`src/rtl/instruction_fetch_unit_if.sv`:
```
// Fetch-stage bus: redirect/halt control, instruction-memory request/response
// and the decode-side valid/ready queue head.
interface instruction_fetch_unit_if #(
   parameter int XLEN = 32
);
   logic            redirect_valid;
   logic [XLEN-1:0] redirect_pc;
   logic            halt;
   logic            imem_req_valid;
   logic            imem_req_ready;
   logic [XLEN-1:0] imem_req_addr;
   logic            imem_resp_valid;
   logic [31:0]     imem_resp_inst;
   logic            id_valid;
   logic            id_ready;
   logic [31:0]     id_inst;
   logic [XLEN-1:0] id_pc;
   logic            halted;

   modport master (
      input  redirect_valid, redirect_pc, halt,
      input  imem_req_ready, imem_resp_valid, imem_resp_inst,
      input  id_ready,
      output imem_req_valid, imem_req_addr,
      output id_valid, id_inst, id_pc, halted
   );

   modport slave (
      output redirect_valid, redirect_pc, halt,
      output imem_req_ready, imem_resp_valid, imem_resp_inst,
      output id_ready,
      input  imem_req_valid, imem_req_addr,
      input  id_valid, id_inst, id_pc, halted
   );
endinterface

```
`src/rtl/instruction_fetch_unit.sv`:
```
// Fetch stage: owns the PC, keeps one imem request in flight and queues
// returned instructions with their PCs for decode.
//
// state     | meaning
// ----------+--------------------------------------------------------------
// ST_FETCH  | request may issue when the FIFO has a free slot
// ST_WAIT   | one request outstanding, waiting for its response
// ST_DRAIN  | halt seen with a request outstanding; swallow its response
// ST_HALTED | fetch permanently stopped until reset
module instruction_fetch_unit #(
   parameter int              XLEN      = 32,
   parameter logic [XLEN-1:0] RESET_PC  = '0,
   parameter int              BUF_DEPTH = 2
) (
   input logic                        clk,
   input logic                        reset_n,
   instruction_fetch_unit_if.master   fetch_if
);

   localparam int PTR_W = $clog2(BUF_DEPTH);

   localparam logic [1:0] ST_FETCH  = 2'd0;
   localparam logic [1:0] ST_WAIT   = 2'd1;
   localparam logic [1:0] ST_DRAIN  = 2'd2;
   localparam logic [1:0] ST_HALTED = 2'd3;

   localparam logic [XLEN-1:0]  PC_STEP    = XLEN'(4);
   localparam logic [XLEN-1:0]  ALIGN_MASK = XLEN'(3);
   localparam logic [PTR_W-1:0] PTR_ONE    = PTR_W'(1);
   localparam logic [PTR_W:0]   CNT_ONE    = (PTR_W+1)'(1);
   localparam logic [PTR_W:0]   DEPTH_L    = (PTR_W+1)'(BUF_DEPTH);

   logic [1:0]       r_state;
   logic [XLEN-1:0]  r_pc;
   logic [XLEN-1:0]  r_req_pc;
   logic             r_drop;
   logic [PTR_W-1:0] r_rd_ptr;
   logic [PTR_W-1:0] r_wr_ptr;
   logic [PTR_W:0]   r_count;
   logic [31:0]      r_fifo_inst [BUF_DEPTH];
   logic [XLEN-1:0]  r_fifo_pc   [BUF_DEPTH];

   logic             w_req_valid;
   logic             w_req_fire;
   logic             w_id_valid;
   logic             w_pop;
   logic             w_flush;
   logic             w_push;
   logic [XLEN-1:0]  w_redirect_target;

   // Requests are credit-limited by free FIFO slots, so a push never overflows.
   assign w_req_valid       = reset_n && (r_state == ST_FETCH) && (r_count < DEPTH_L);
   assign w_req_fire        = w_req_valid && fetch_if.imem_req_ready;
   assign w_id_valid        = reset_n && (r_count != '0) && (r_state != ST_HALTED);
   assign w_pop             = w_id_valid && fetch_if.id_ready;
   assign w_flush           = (fetch_if.halt || fetch_if.redirect_valid) &&
                              ((r_state == ST_FETCH) || (r_state == ST_WAIT));
   assign w_push            = (r_state == ST_WAIT) && fetch_if.imem_resp_valid &&
                              !r_drop && !w_flush;
   assign w_redirect_target = fetch_if.redirect_pc & ~ALIGN_MASK;

   assign fetch_if.imem_req_valid = w_req_valid;
   assign fetch_if.imem_req_addr  = r_pc;
   assign fetch_if.id_valid       = w_id_valid;
   assign fetch_if.id_inst        = r_fifo_inst[r_rd_ptr];
   assign fetch_if.id_pc          = r_fifo_pc[r_rd_ptr];
   assign fetch_if.halted         = reset_n && (r_state == ST_HALTED);

   always_ff @(posedge clk) begin
      if (!reset_n) begin
         r_rd_ptr <= '0;
         r_wr_ptr <= '0;
         r_count  <= '0;
      end else if (w_flush) begin
         r_rd_ptr <= '0;
         r_wr_ptr <= '0;
         r_count  <= '0;
      end else begin
         if (w_push) r_wr_ptr <= r_wr_ptr + PTR_ONE;
         if (w_pop)  r_rd_ptr <= r_rd_ptr + PTR_ONE;
         case ({w_push, w_pop})
            2'b10:   r_count <= r_count + CNT_ONE;
            2'b01:   r_count <= r_count - CNT_ONE;
            default: r_count <= r_count;
         endcase
      end
   end

   always_ff @(posedge clk) begin
      if (w_push) begin
         r_fifo_inst[r_wr_ptr] <= fetch_if.imem_resp_inst;
         r_fifo_pc[r_wr_ptr]   <= r_req_pc;
      end
   end

   // Halt outranks redirect, which outranks sequential pc+4.
   always_ff @(posedge clk) begin
      if (!reset_n) begin
         r_state  <= ST_FETCH;
         r_pc     <= RESET_PC;
         r_req_pc <= RESET_PC;
         r_drop   <= 1'b0;
      end else begin
         case (r_state)
            ST_FETCH: begin
               if (fetch_if.halt) begin
                  r_drop  <= w_req_fire;
                  r_state <= w_req_fire ? ST_DRAIN : ST_HALTED;
               end else begin
                  if (w_req_fire) begin
                     r_req_pc <= r_pc;
                     r_state  <= ST_WAIT;
                  end
                  if (fetch_if.redirect_valid) begin
                     r_pc   <= w_redirect_target;
                     r_drop <= w_req_fire;
                  end else if (w_req_fire) begin
                     r_pc <= r_pc + PC_STEP;
                  end
               end
            end
            ST_WAIT: begin
               if (fetch_if.halt) begin
                  r_drop  <= !fetch_if.imem_resp_valid;
                  r_state <= fetch_if.imem_resp_valid ? ST_HALTED : ST_DRAIN;
               end else begin
                  if (fetch_if.redirect_valid) r_pc <= w_redirect_target;
                  if (fetch_if.imem_resp_valid) begin
                     r_drop  <= 1'b0;
                     r_state <= ST_FETCH;
                  end else if (fetch_if.redirect_valid) begin
                     r_drop <= 1'b1;
                  end
               end
            end
            ST_DRAIN: begin
               if (fetch_if.imem_resp_valid) begin
                  r_drop  <= 1'b0;
                  r_state <= ST_HALTED;
               end
            end
            default: begin
               r_state <= ST_HALTED;
            end
         endcase
      end
   end

endmodule

```
`src/flat_wrapper.sv`:
```
// flat-port wrapper written by rule: the top's interface ports become plain ports
module instruction_fetch_unit_flat 
#(
   parameter int              XLEN      = 32,
   parameter logic [XLEN-1:0] RESET_PC  = '0,
   parameter int              BUF_DEPTH = 2
)
  (clk, reset_n, fetch_if_redirect_valid, fetch_if_redirect_pc, fetch_if_halt, fetch_if_imem_req_ready, fetch_if_imem_resp_valid, fetch_if_imem_resp_inst, fetch_if_id_ready, fetch_if_imem_req_valid, fetch_if_imem_req_addr, fetch_if_id_valid, fetch_if_id_inst, fetch_if_id_pc, fetch_if_halted);
  instruction_fetch_unit_if #(.XLEN(XLEN)) fetch_if_i ();
  input logic clk;
  input logic reset_n;
  input wire logic [$bits(fetch_if_i.redirect_valid)-1:0] fetch_if_redirect_valid;
  input wire logic [$bits(fetch_if_i.redirect_pc)-1:0] fetch_if_redirect_pc;
  input wire logic [$bits(fetch_if_i.halt)-1:0] fetch_if_halt;
  input wire logic [$bits(fetch_if_i.imem_req_ready)-1:0] fetch_if_imem_req_ready;
  input wire logic [$bits(fetch_if_i.imem_resp_valid)-1:0] fetch_if_imem_resp_valid;
  input wire logic [$bits(fetch_if_i.imem_resp_inst)-1:0] fetch_if_imem_resp_inst;
  input wire logic [$bits(fetch_if_i.id_ready)-1:0] fetch_if_id_ready;
  output wire logic [$bits(fetch_if_i.imem_req_valid)-1:0] fetch_if_imem_req_valid;
  output wire logic [$bits(fetch_if_i.imem_req_addr)-1:0] fetch_if_imem_req_addr;
  output wire logic [$bits(fetch_if_i.id_valid)-1:0] fetch_if_id_valid;
  output wire logic [$bits(fetch_if_i.id_inst)-1:0] fetch_if_id_inst;
  output wire logic [$bits(fetch_if_i.id_pc)-1:0] fetch_if_id_pc;
  output wire logic [$bits(fetch_if_i.halted)-1:0] fetch_if_halted;
  assign fetch_if_i.redirect_valid = fetch_if_redirect_valid;
  assign fetch_if_i.redirect_pc = fetch_if_redirect_pc;
  assign fetch_if_i.halt = fetch_if_halt;
  assign fetch_if_i.imem_req_ready = fetch_if_imem_req_ready;
  assign fetch_if_i.imem_resp_valid = fetch_if_imem_resp_valid;
  assign fetch_if_i.imem_resp_inst = fetch_if_imem_resp_inst;
  assign fetch_if_i.id_ready = fetch_if_id_ready;
  assign fetch_if_imem_req_valid = fetch_if_i.imem_req_valid;
  assign fetch_if_imem_req_addr = fetch_if_i.imem_req_addr;
  assign fetch_if_id_valid = fetch_if_i.id_valid;
  assign fetch_if_id_inst = fetch_if_i.id_inst;
  assign fetch_if_id_pc = fetch_if_i.id_pc;
  assign fetch_if_halted = fetch_if_i.halted;
  instruction_fetch_unit #(.XLEN(XLEN), .RESET_PC(RESET_PC), .BUF_DEPTH(BUF_DEPTH)) u_core (.clk(clk), .reset_n(reset_n), .fetch_if(fetch_if_i));
endmodule
```
`config.mk`:
```
export PLATFORM = asap7
export DESIGN_NAME = instruction_fetch_unit_flat
export DESIGN_NICKNAME = d
export VERILOG_FILES = /design/src/rtl/instruction_fetch_unit_if.sv /design/src/rtl/instruction_fetch_unit.sv /design/src/flat_wrapper.sv
export SDC_FILE = /design/constraint.sdc
export NUM_CORES = 1
export LEC_CHECK = 0
export BUFFER_PORTS_ARGS = -buffer_cell BUFx2_ASAP7_75t_R
export CAP_MARGIN = 25
export CORE_UTILIZATION = 30
export CORNER = BC
export CTS_BUF_LIST = BUFx4_ASAP7_75t_R BUFx8_ASAP7_75t_R
export CTS_CLUSTER_DIAMETER = 15
export DETAILED_ROUTE_END_ITERATION = 6
export HOLD_SLACK_MARGIN = 2.0
export PLACE_DENSITY_LB_ADDON = 0.12
export SLEW_MARGIN = 0
export SYNTH_ARGS = -nofsm -noshare
export SYNTH_HDL_FRONTEND = slang
export SYNTH_SLANG_ARGS = --single-unit
```
`constraint.sdc`:
```
# times in ps, capacitances in fF
create_clock -name clk -period 300 [get_ports clk]
set_clock_uncertainty 20 [all_clocks]
set_input_delay 75 -clock clk [delete_from_list [all_inputs] [get_ports clk]]
set_output_delay 75 -clock clk [all_outputs]
set_load 0.5 [all_outputs]
```
After elaboration in Yosys (flattened, before gate mapping)
Memories as Yosys holds them, arrays and structs flattened. A register that Yosys moved wholly into a read port is not among the register bits.
Cells that the tools add are included.
{"block": "totals", "ramBits": 128, "ff_bits": 71, "elab_cells": 86, "memories": 2, "latchBits": 0, "input_bits": 71, "rom_bits": 0}
{"name": "u_core.r_fifo_inst", "words": 2, "word_bits": 32, "rd": 1, "rd_clocked_by_memory_dff": 1, "wr": 1, "line": "instruction_fetch_unit.sv:40", "rtl": "logic [31:0] r_fifo_inst [BUF_DEPTH];"}
{"name": "u_core.r_fifo_pc", "words": 2, "word_bits": 32, "rd": 1, "rd_clocked_by_memory_dff": 1, "wr": 1, "line": "instruction_fetch_unit.sv:41", "rtl": "logic [XLEN-1:0] r_fifo_pc [BUF_DEPTH];"}
{"block": "op_classes", "mul": 0, "div_mod_pow": 0, "n_reduce_logical": 26, "bitwise": 2, "n_mux": 28, "n_eq_ne": 15, "n_shift": 0, "magnitude_cmp": 1, "addsub": 5}
{"cell": "$mux 32", "count": 5}
{"cell": "$pmux 32 s2", "count": 1}
{"cell": "$add 32x3->32 const B", "count": 1}
{"cell": "$mux 1", "count": 14}
{"cell": "$logic_and 1x1->1", "count": 11}
{"cell": "$mux 2", "count": 5}
{"cell": "$ne 2x2->1 const B", "count": 5}
{"cell": "$eq 2x2->1 const B", "count": 3}
{"cell": "$ne 3x2->1 const B", "count": 2}
{"cell": "$ne 3x3->1 const B", "count": 2}
{"cell": "$pmux 2 s3", "count": 1}
{"cell": "$reduce_and 3->1", "count": 2}
{"cell": "$reduce_bool 2->1", "count": 3}
{"cell": "$reduce_and 5->1", "count": 1}
{"cell": "$eq 2x1->1 const B", "count": 2}
{"cell": "$ne 4x4->1 const B", "count": 1}
{"cell": "$pmux 2 s2", "count": 1}
{"cell": "$reduce_and 4->1", "count": 1}
{"cell": "$logic_not 1->1", "count": 3}
{"cell": "$pmux 1 s3", "count": 1}
{"cell": "$reduce_bool 3->1", "count": 1}
{"cell": "$add 1x1->1 const B", "count": 2}
{"cell": "$add 2x1->2 const B", "count": 1}
{"cell": "$logic_not 2->1", "count": 1}
{"cell": "other kinds (5)", "count": 7}

Depth between registers and ports, before layout
Gate-level depths: netlist of run 1.
{"block": "depth", "depth_word": 8, "ltp_mapped": 9}

Worst setup path after synthesis of run 1
No wires, ideal clock.
{"block": "synth_timing", "path_kind": "input to register", "start": "input reset_n", "end": "register u_core.r_pc[29] (netlist: u_core.fetch_if.imem_req_addr[29])", "t_arrival_ps": 235.0, "required_time_ps": 265.0, "setup_time_ps": 15.0, "slack_ps": 29.9, "stages": 7, "path_cell_list": "BUFx2 -> AND5x1 -> OA211x2 -> BUFx2 -> BUFx2 -> OA21x2 -> OA21x2"}
{"block": "synth_between", "elab_chain_cells": 5}
{"item": "start: declaration", "line": "flat_wrapper.sv:11", "rtl": "input logic reset_n;"}
{"item": "$logic_and 1x1->1 (2 in a row)", "line": "instruction_fetch_unit.sv:52", "rtl": "assign w_req_valid = reset_n && (r_state == ST_FETCH) && (r_count < DEPTH_L);"}
{"item": "$logic_and 1x1->1", "line": "instruction_fetch_unit.sv:53", "rtl": "assign w_req_fire = w_req_valid && fetch_if.imem_req_ready;"}
{"item": "$ne 3x2->1 (no line)"}
{"item": "$reduce_and 5->1 (no line)"}
{"item": "end signal: assignment", "line": "instruction_fetch_unit.sv:115", "rtl": "r_pc <= w_redirect_target;"}
{"item": "end signal: assignment", "line": "instruction_fetch_unit.sv:118", "rtl": "r_pc <= r_pc + PC_STEP;"}
{"item": "end signal: assignment", "line": "instruction_fetch_unit.sv:127", "rtl": "if (fetch_if.redirect_valid) r_pc <= w_redirect_target;"}
{"item": "end: declaration", "line": "instruction_fetch_unit.sv:34", "rtl": "logic [XLEN-1:0] r_pc;"}
Parallel ways exist; a longest one is shown, timed or not.
A chain may end at the register's enable or synchronous reset.

==> results.tsv, run 1 <==
metric	value	unit
status	finished, violations left	
failing checks	setup timing	
clk root buf	BUFx4	
worst skew pair latency	62	ps
H-tree Lvls	4	
die height	22.9	um
commonest cells after routing, fill and taps aside	DFFHQNx1, BUFx2, OA21x2	
ys async rst share	0	
row count	77	
cell type with the highest aggregate area in the netlist	DFFHQNx1	
Final Cell Area	155	sq um
Post-Syn Area	131	sq um
M3 WL	1.31	mm
vias in the first global route	8346	
Tot Pwr	2880	uW
setup TNS	-25.6	ps
Critical Path RT	205	ps
worst reg2reg path endpoint	u_core.fetch_if.imem_req_addr[31]	
# IOs	170	
antenna cells	0	
crit path capture type	primary output	
worst path cell trace	BUFx6f -> BUFx16f -> NAND2x1 -> OA21x2 -> BUFx2	
Routability Congestion	0.522	
synthesis-to-layout area growth	18.1	%
crit-path max cell delay	54	ps
gr ovfl total	0	
largest net degree at the start of global routing	64	
router iterations before antenna repair	3	
WL final	3.07	mm
Worst Hold End	u_core.r_fifo_inst[0][7]	
Slew Viols, Final	0	
minimum clock period	304	ps
Mean Syn Cell Area	0.127	sq um
final hold violations	0	
FF-to-FF Start	u_core.fetch_if.imem_req_addr[12]	
Rel. slew slack	0.690	
Post-Syn Instances	1036	
Port Buffers	163	
first-pass GRT wire length	4.65	mm
leakage power	0.105	uW
Worst setup SP type	register	
r2r worst-path depth	5	
yosys warns	1	
worst hold slack	5.94	ps
DIE AREA	526	sq um
Placement Setup Slack	27.5	ps
routed length on M2	1.47	mm
Least-Margin Pin Slew	99.3	ps
Fmax achieved	3290	MHz
post-synthesis sequential area ratio	0.426	
RSZ-0062 raised after global routing	yes	
M4 WL post-DR	215	um
CTS tree	built	
Via-to-Cell Ratio	6.71	
layout cell share with drive strength beyond 1	0.436	
worst hold path startpoint	fetch_if_imem_resp_inst[7]	
DR iter-0 viols	194	
Die Width	22.9	um
Synth Register Bits	192	
DRC Markers	0	
vias	9191	
clk buf depth	2	
Setup Viol. Count Final	13	
critical path peak fanout	15	
Main synth FF type	DFFHQNx1	
Arrival @ worst endpoint	209	ps
clock-pin slew on the worst setup and hold paths	18	ps
Post-Place Cell Area	146	sq um
Final WS setup	-4.11	ps
wire per inst	2.24	um
max-cap violation count	0	
hold depth	2	
Hold WC Path Type	in2reg	
slowest CP cell	DFFHQNx3	
Antenna Nets Post-Route	0	
Cell variety after synth	32	
commonest non-fill, non-tap cell in the layout	DFFHQNx1	
post-route clock period utilization	1.01	
Worst R2R Setup Slack	39	ps
Total GRT Usage	0.0704	
post-DP HPWL	2.16	mm
CTS Buf Count	17	
Initial Util	0.302	
Core ar.	434	sq um
kind of critical path	reg2out	
Peak VDD IR	4.90	mV
share of the synthesized area in the top cell type	0.426	
Nets	1274	
synth top area cells	DFFHQNx1, OA21x2, NAND2x1, AO21x1, AND2x2	
pwr dens	18500	nW/um^2
clk sinks	192	
==> critical path: cells and delay by family (launching register included) <==
family / cells / cell delay, ps
AO/OA/AOI/OAI: 1 / 17
buffers and inverters: 3 / 51
flip-flops: 1 / 54
AND/OR/NAND/NOR: 1 / 13
==> worst max path at each step <==
stage               cells past startpoint  slack [ps]                           endpoint                      from
global placement                        6          27            u_core.r_fifo_pc[1][21]  fetch_if_imem_resp_valid
CTS                                     5          -4                  fetch_if_id_pc[4]                  register
detailed placement                      6          27            u_core.r_fifo_pc[1][21]  fetch_if_imem_resp_valid
floorplan                               7          30  u_core.fetch_if.imem_req_addr[29]                   reset_n
global route                            5         -15                 fetch_if_id_pc[11]                  register
finish                                  5          -4                 fetch_if_id_pc[12]                  register
==> per-layer routing <==
layer	vias to the layer above	track usage	part of all wire
M7	-	0	0
M6	0	0	0
M2	4946	0.182	0.48
M1	3769	-	-
M4	95	0.0263	0.070
M5	0	0.0179	0.026
M3	381	0.121	0.43
==> final cells by class <==
type	count	area, sq um
Timing Repair Buffer	224	19.6
Clock buffer	20	3.35
Sequential cell	192	56.0
Multi-Input combinational cell	661	66.0
Tap cell	154	4.49
Tie cell	4	0.175
Clock inverter	12	1.02
Fill cell	2195	279
Inverter	103	4.51
==> metrics by stage <==
| step | util | std cells |
|---|---|---|
| final | 0.357 | 1370 |
| after CTS | 0.352 | 1354 |
| after global placement | 0.337 | 1312 |
| after floorplan | - | 1039 |
| after detailed placement | 0.337 | 1312 |
| after global routing | 0.357 | 1370 |
==> state kept, by name, indices dropped and copies added, names as in the netlist, named ones only <==
signal / cells
u_core.r_fifo_inst: 64
u_core.r_fifo_pc: 60
u_core.fetch_if.imem_req_addr: 30
u_core.r_req_pc: 30
u_core.r_count: 2
u_core.r_state: 2
u_core.r_drop: 1
u_core.r_rd_ptr: 1
u_core.r_wr_ptr: 1
==> cells in the mapped netlist (5+ instances only) <==
cell      number
OAI21x1       11
OR4x1          9
OA21x2       117
BUFx3          6
NAND2x1      135
AO32x1         8
AO21x1        92
AND2x2        78
NOR2x1        44
OR3x1         25
DFFHQNx1     192
AOI21x1       37
OR5x1          5
OR2x2          9
AND4x1         6
OA211x2       41
BUFx2         68
INVx1        103
AND3x1        16
AND5x1         5
==> kinds of logic after synthesis <==
kind of cell | count (synthesis) | synth area share
simple gates | 337 | 0.231
compound gates | 320 | 0.256
flops | 192 | 0.426
buf+inv | 182 | 0.0814
xor+xnor | 4 | 0.00488
other cells | 1 | 0.000333
==> timing repair <==
item,4_1_cts,5_1_grt
resized for setup,30,28
cloned,3,1
hold buffers,5,15
pin swaps,0,3
endpoints found under the setup margin,58,62
hold endpoints to repair,5,15
setup buffers,2,1
==> report_power, final <==
| part | switching [uW] | internal, uW |
|---|---|---|
| combinational | 272 | 520 |
| sequential | 157 | 1250 |
| clock | 369 | 311 |
| total | 799 | 2080 |
No activity file was read; power rests on OpenSTA's default activity.
==> run 2: changes to the inputs <==
- RECOVER_POWER: unset -> 25
==> run 2 against run 1 <==
Compared with the run above: the run still ends with setup timing unresolved; clock power about the same; final cell count unchanged; via count about the same; sequential power about the same; critical path depth is the same; first-iteration DRC count fell by 2.1%; core utilization is 0.20 points lower; wire length increased by 0.16%; maximum frequency rose by 0.11%; sequential share of layout area up 0.20 points; register-to-register slack lost 25 ps; die area stayed put; largest cell class unchanged; largest power group unchanged; highest routed layer unchanged.
==> results.tsv, run 2 (synthesized netlist as in run 1, its figures left out) <==
metric	value	unit	change
wire per inst	2.25	um	+0.16%
# IOs	170		unchanged
Nets	1274		unchanged
Placement Setup Slack	27.5	ps	unchanged
r2r worst-path depth	5		unchanged
DR iter-0 viols	190		-2.1%
Largest Register	u_core.r_fifo_inst		
Pint	2080	uW	about the same
Least-Margin Pin Slew	190	ps	+90.3 ps
vias	9193		+0.022%
CTS Buf Count	17		unchanged
worst hold slack	5.91	ps	-0.0258 ps
Peak VDD IR	4.90	mV	about the same
worst skew pair latency	62	ps	about the same
Core ar.	434	sq um	unchanged
die height	22.9	um	unchanged
Initial Util	0.302		unchanged
Worst setup SP type	register		
clk buf depth	2		unchanged
max-cap violation count	0		unchanged
status	finished, violations left		
clk root buf	BUFx4		
sequential share of power	0.489		about the same
commonest non-fill, non-tap cell in the layout	DFFHQNx1		
row count	77		unchanged
Total GRT Usage	0.0704		unchanged
Antenna Nets Post-Route	0		unchanged
Fmax achieved	3290	MHz	+0.11%
Critical Path RT	205	ps	about the same
RSZ-0062 raised after global routing	yes		
sw frac	0.278		about the same
biggest regs	u_core.r_fifo_inst (64), u_core.r_fifo_pc (60)		
Final Cell Area	154	sq um	-0.55%
Routability Congestion	0.522		unchanged
minimum clock period	304	ps	-0.347 ps
leakage power	0.104	uW	-1.4%
combinational share of power	0.275		about the same
# fillers	2203		+0.36%
cell count after placement	1312		unchanged
vias in the first global route	8346		unchanged
final hold violations	0		unchanged
post-DP HPWL	2.16	mm	unchanged
H-tree Lvls	4		unchanged
layout cell share with drive strength beyond 1	0.434		-0.00164
commonest cells after routing, fill and taps aside	DFFHQNx1, BUFx2, OA21x2		
Switching Power	799	uW	about the same
Setup Viol. Count Final	13		unchanged
DIE AREA	526	sq um	unchanged
Arrival @ worst endpoint	209	ps	about the same
clk sinks	192		unchanged
DRC Markers	0		unchanged
Final WS setup	-3.76	ps	+0.347 ps
worst reg2reg path endpoint	u_core.r_fifo_inst[0][28]		
Rel. slew slack	0.408		-0.282
failing checks	setup timing		
Port Buffers	163		unchanged
router iterations before antenna repair	3		unchanged
synthesis-to-layout area growth	17.5	%	
gr ovfl total	0		unchanged
Die Width	22.9	um	unchanged
Slew Viols, Final	0		unchanged
FF-to-FF Start	u_core.r_state[0]		
antenna cells	0		unchanged
post-route clock period utilization	1.01		-0.00116
largest net degree at the start of global routing	64		unchanged
Post-Place Cell Area	146	sq um	unchanged
non-filler cells in the finished layout	1370		unchanged
critical path peak fanout	15		unchanged
Clock Power Share	0.237		about the same
Via-to-Cell Ratio	6.71		about the same
first-pass GRT wire length	4.65	mm	unchanged
clock-pin slew on the worst setup and hold paths	18	ps	about the same
crit path capture type	primary output		
kind of critical path	reg2out		
pwr dens	18600	nW/um^2	+0.54%
CTS tree	built		
WL final	3.08	mm	+0.16%
Hold WC Path Type	in2reg		
crit path capture	fetch_if_id_pc[12]		
Worst R2R Setup Slack	14	ps	-25 ps
max reg flops	64		unchanged
run 2: what timing repair did:
action | CTS | global route
hold buffers | 5 | 15
pin swaps | 0 | 3
resized for setup | 30 | 28
endpoints found under the hold margin | 5 | 15
gates cloned | 3 | 1
endpoints found under the setup margin | 58 | 62
setup buffers | 2 | 1
run 2: stage by stage:
step	setup TNS [ps]	total power (uW)	util
floorplan	0	1940	-
global placement	0	2190	0.337
detailed placement	0	2190	0.337
CTS	-111	2880	0.352
global route	-543	2980	0.355
finish	-23.3	2880	0.355
run 2: power groups by stage:
stage                     clock network [uW]  logic, uW  registers (uW)
final                                    681        791            1410
after global routing                     726        841            1420
after CTS                                699        781            1400
after detailed placement                   0        765            1430
after global placement                     0        763            1430
after floorplan                            0        526            1410
run 2: worst min path at each step:
| stage | to | depth (start not counted) | start | slack (ps) |
|---|---|---|---|---|
| 5_1_grt | u_core.r_fifo_inst[0][7] | 2 | fetch_if_imem_resp_inst[7] | 2 |
| 3_5_place_dp | u_core.r_fifo_pc[0][13] | 1 | u_core.r_fifo_pc[0][13] | 18 |
| 2_1_floorplan | u_core.r_fifo_pc[0][10] | 1 | u_core.r_fifo_pc[0][10] | 17 |
| 4_1_cts | u_core.r_fifo_inst[0][15] | 2 | fetch_if_imem_resp_inst[15] | 2 |
| 3_3_place_gp | u_core.r_fifo_pc[0][13] | 1 | u_core.r_fifo_pc[0][13] | 17 |
| 6_report | u_core.r_fifo_inst[0][7] | 2 | fetch_if_imem_resp_inst[7] | 6 |
run 2: critical path, cell delays in order (launching register included):
cell and delay [ps]:
DFFHQNx3 54, BUFx6f 21, BUFx16f 18, NAND2x1 13
OA21x2 17, BUFx2 12
run 2: metal layers:
layer  routed length, um  GRT usage  part of all wire
M2                  1470      0.182              0.48
M7                     0          0                 0
M3                  1320      0.121              0.43
M4                   212     0.0263             0.069
M5                    80     0.0179             0.026
M6                     0          0                 0
run 2: cell type report:
cell class | instances | area [sq um] | share of cell area
Multi-Input combinational cell | 661 | 65.9 | 0.427
Sequential cell | 192 | 56.0 | 0.363
Timing Repair Buffer | 224 | 18.9 | 0.122
Inverter | 103 | 4.51 | 0.0292
Tap cell | 154 | 4.49 | 0.0291
Clock buffer | 20 | 3.35 | 0.0217
Clock inverter | 12 | 1.02 | 0.00661
Tie cell | 4 | 0.175 | 0.00113
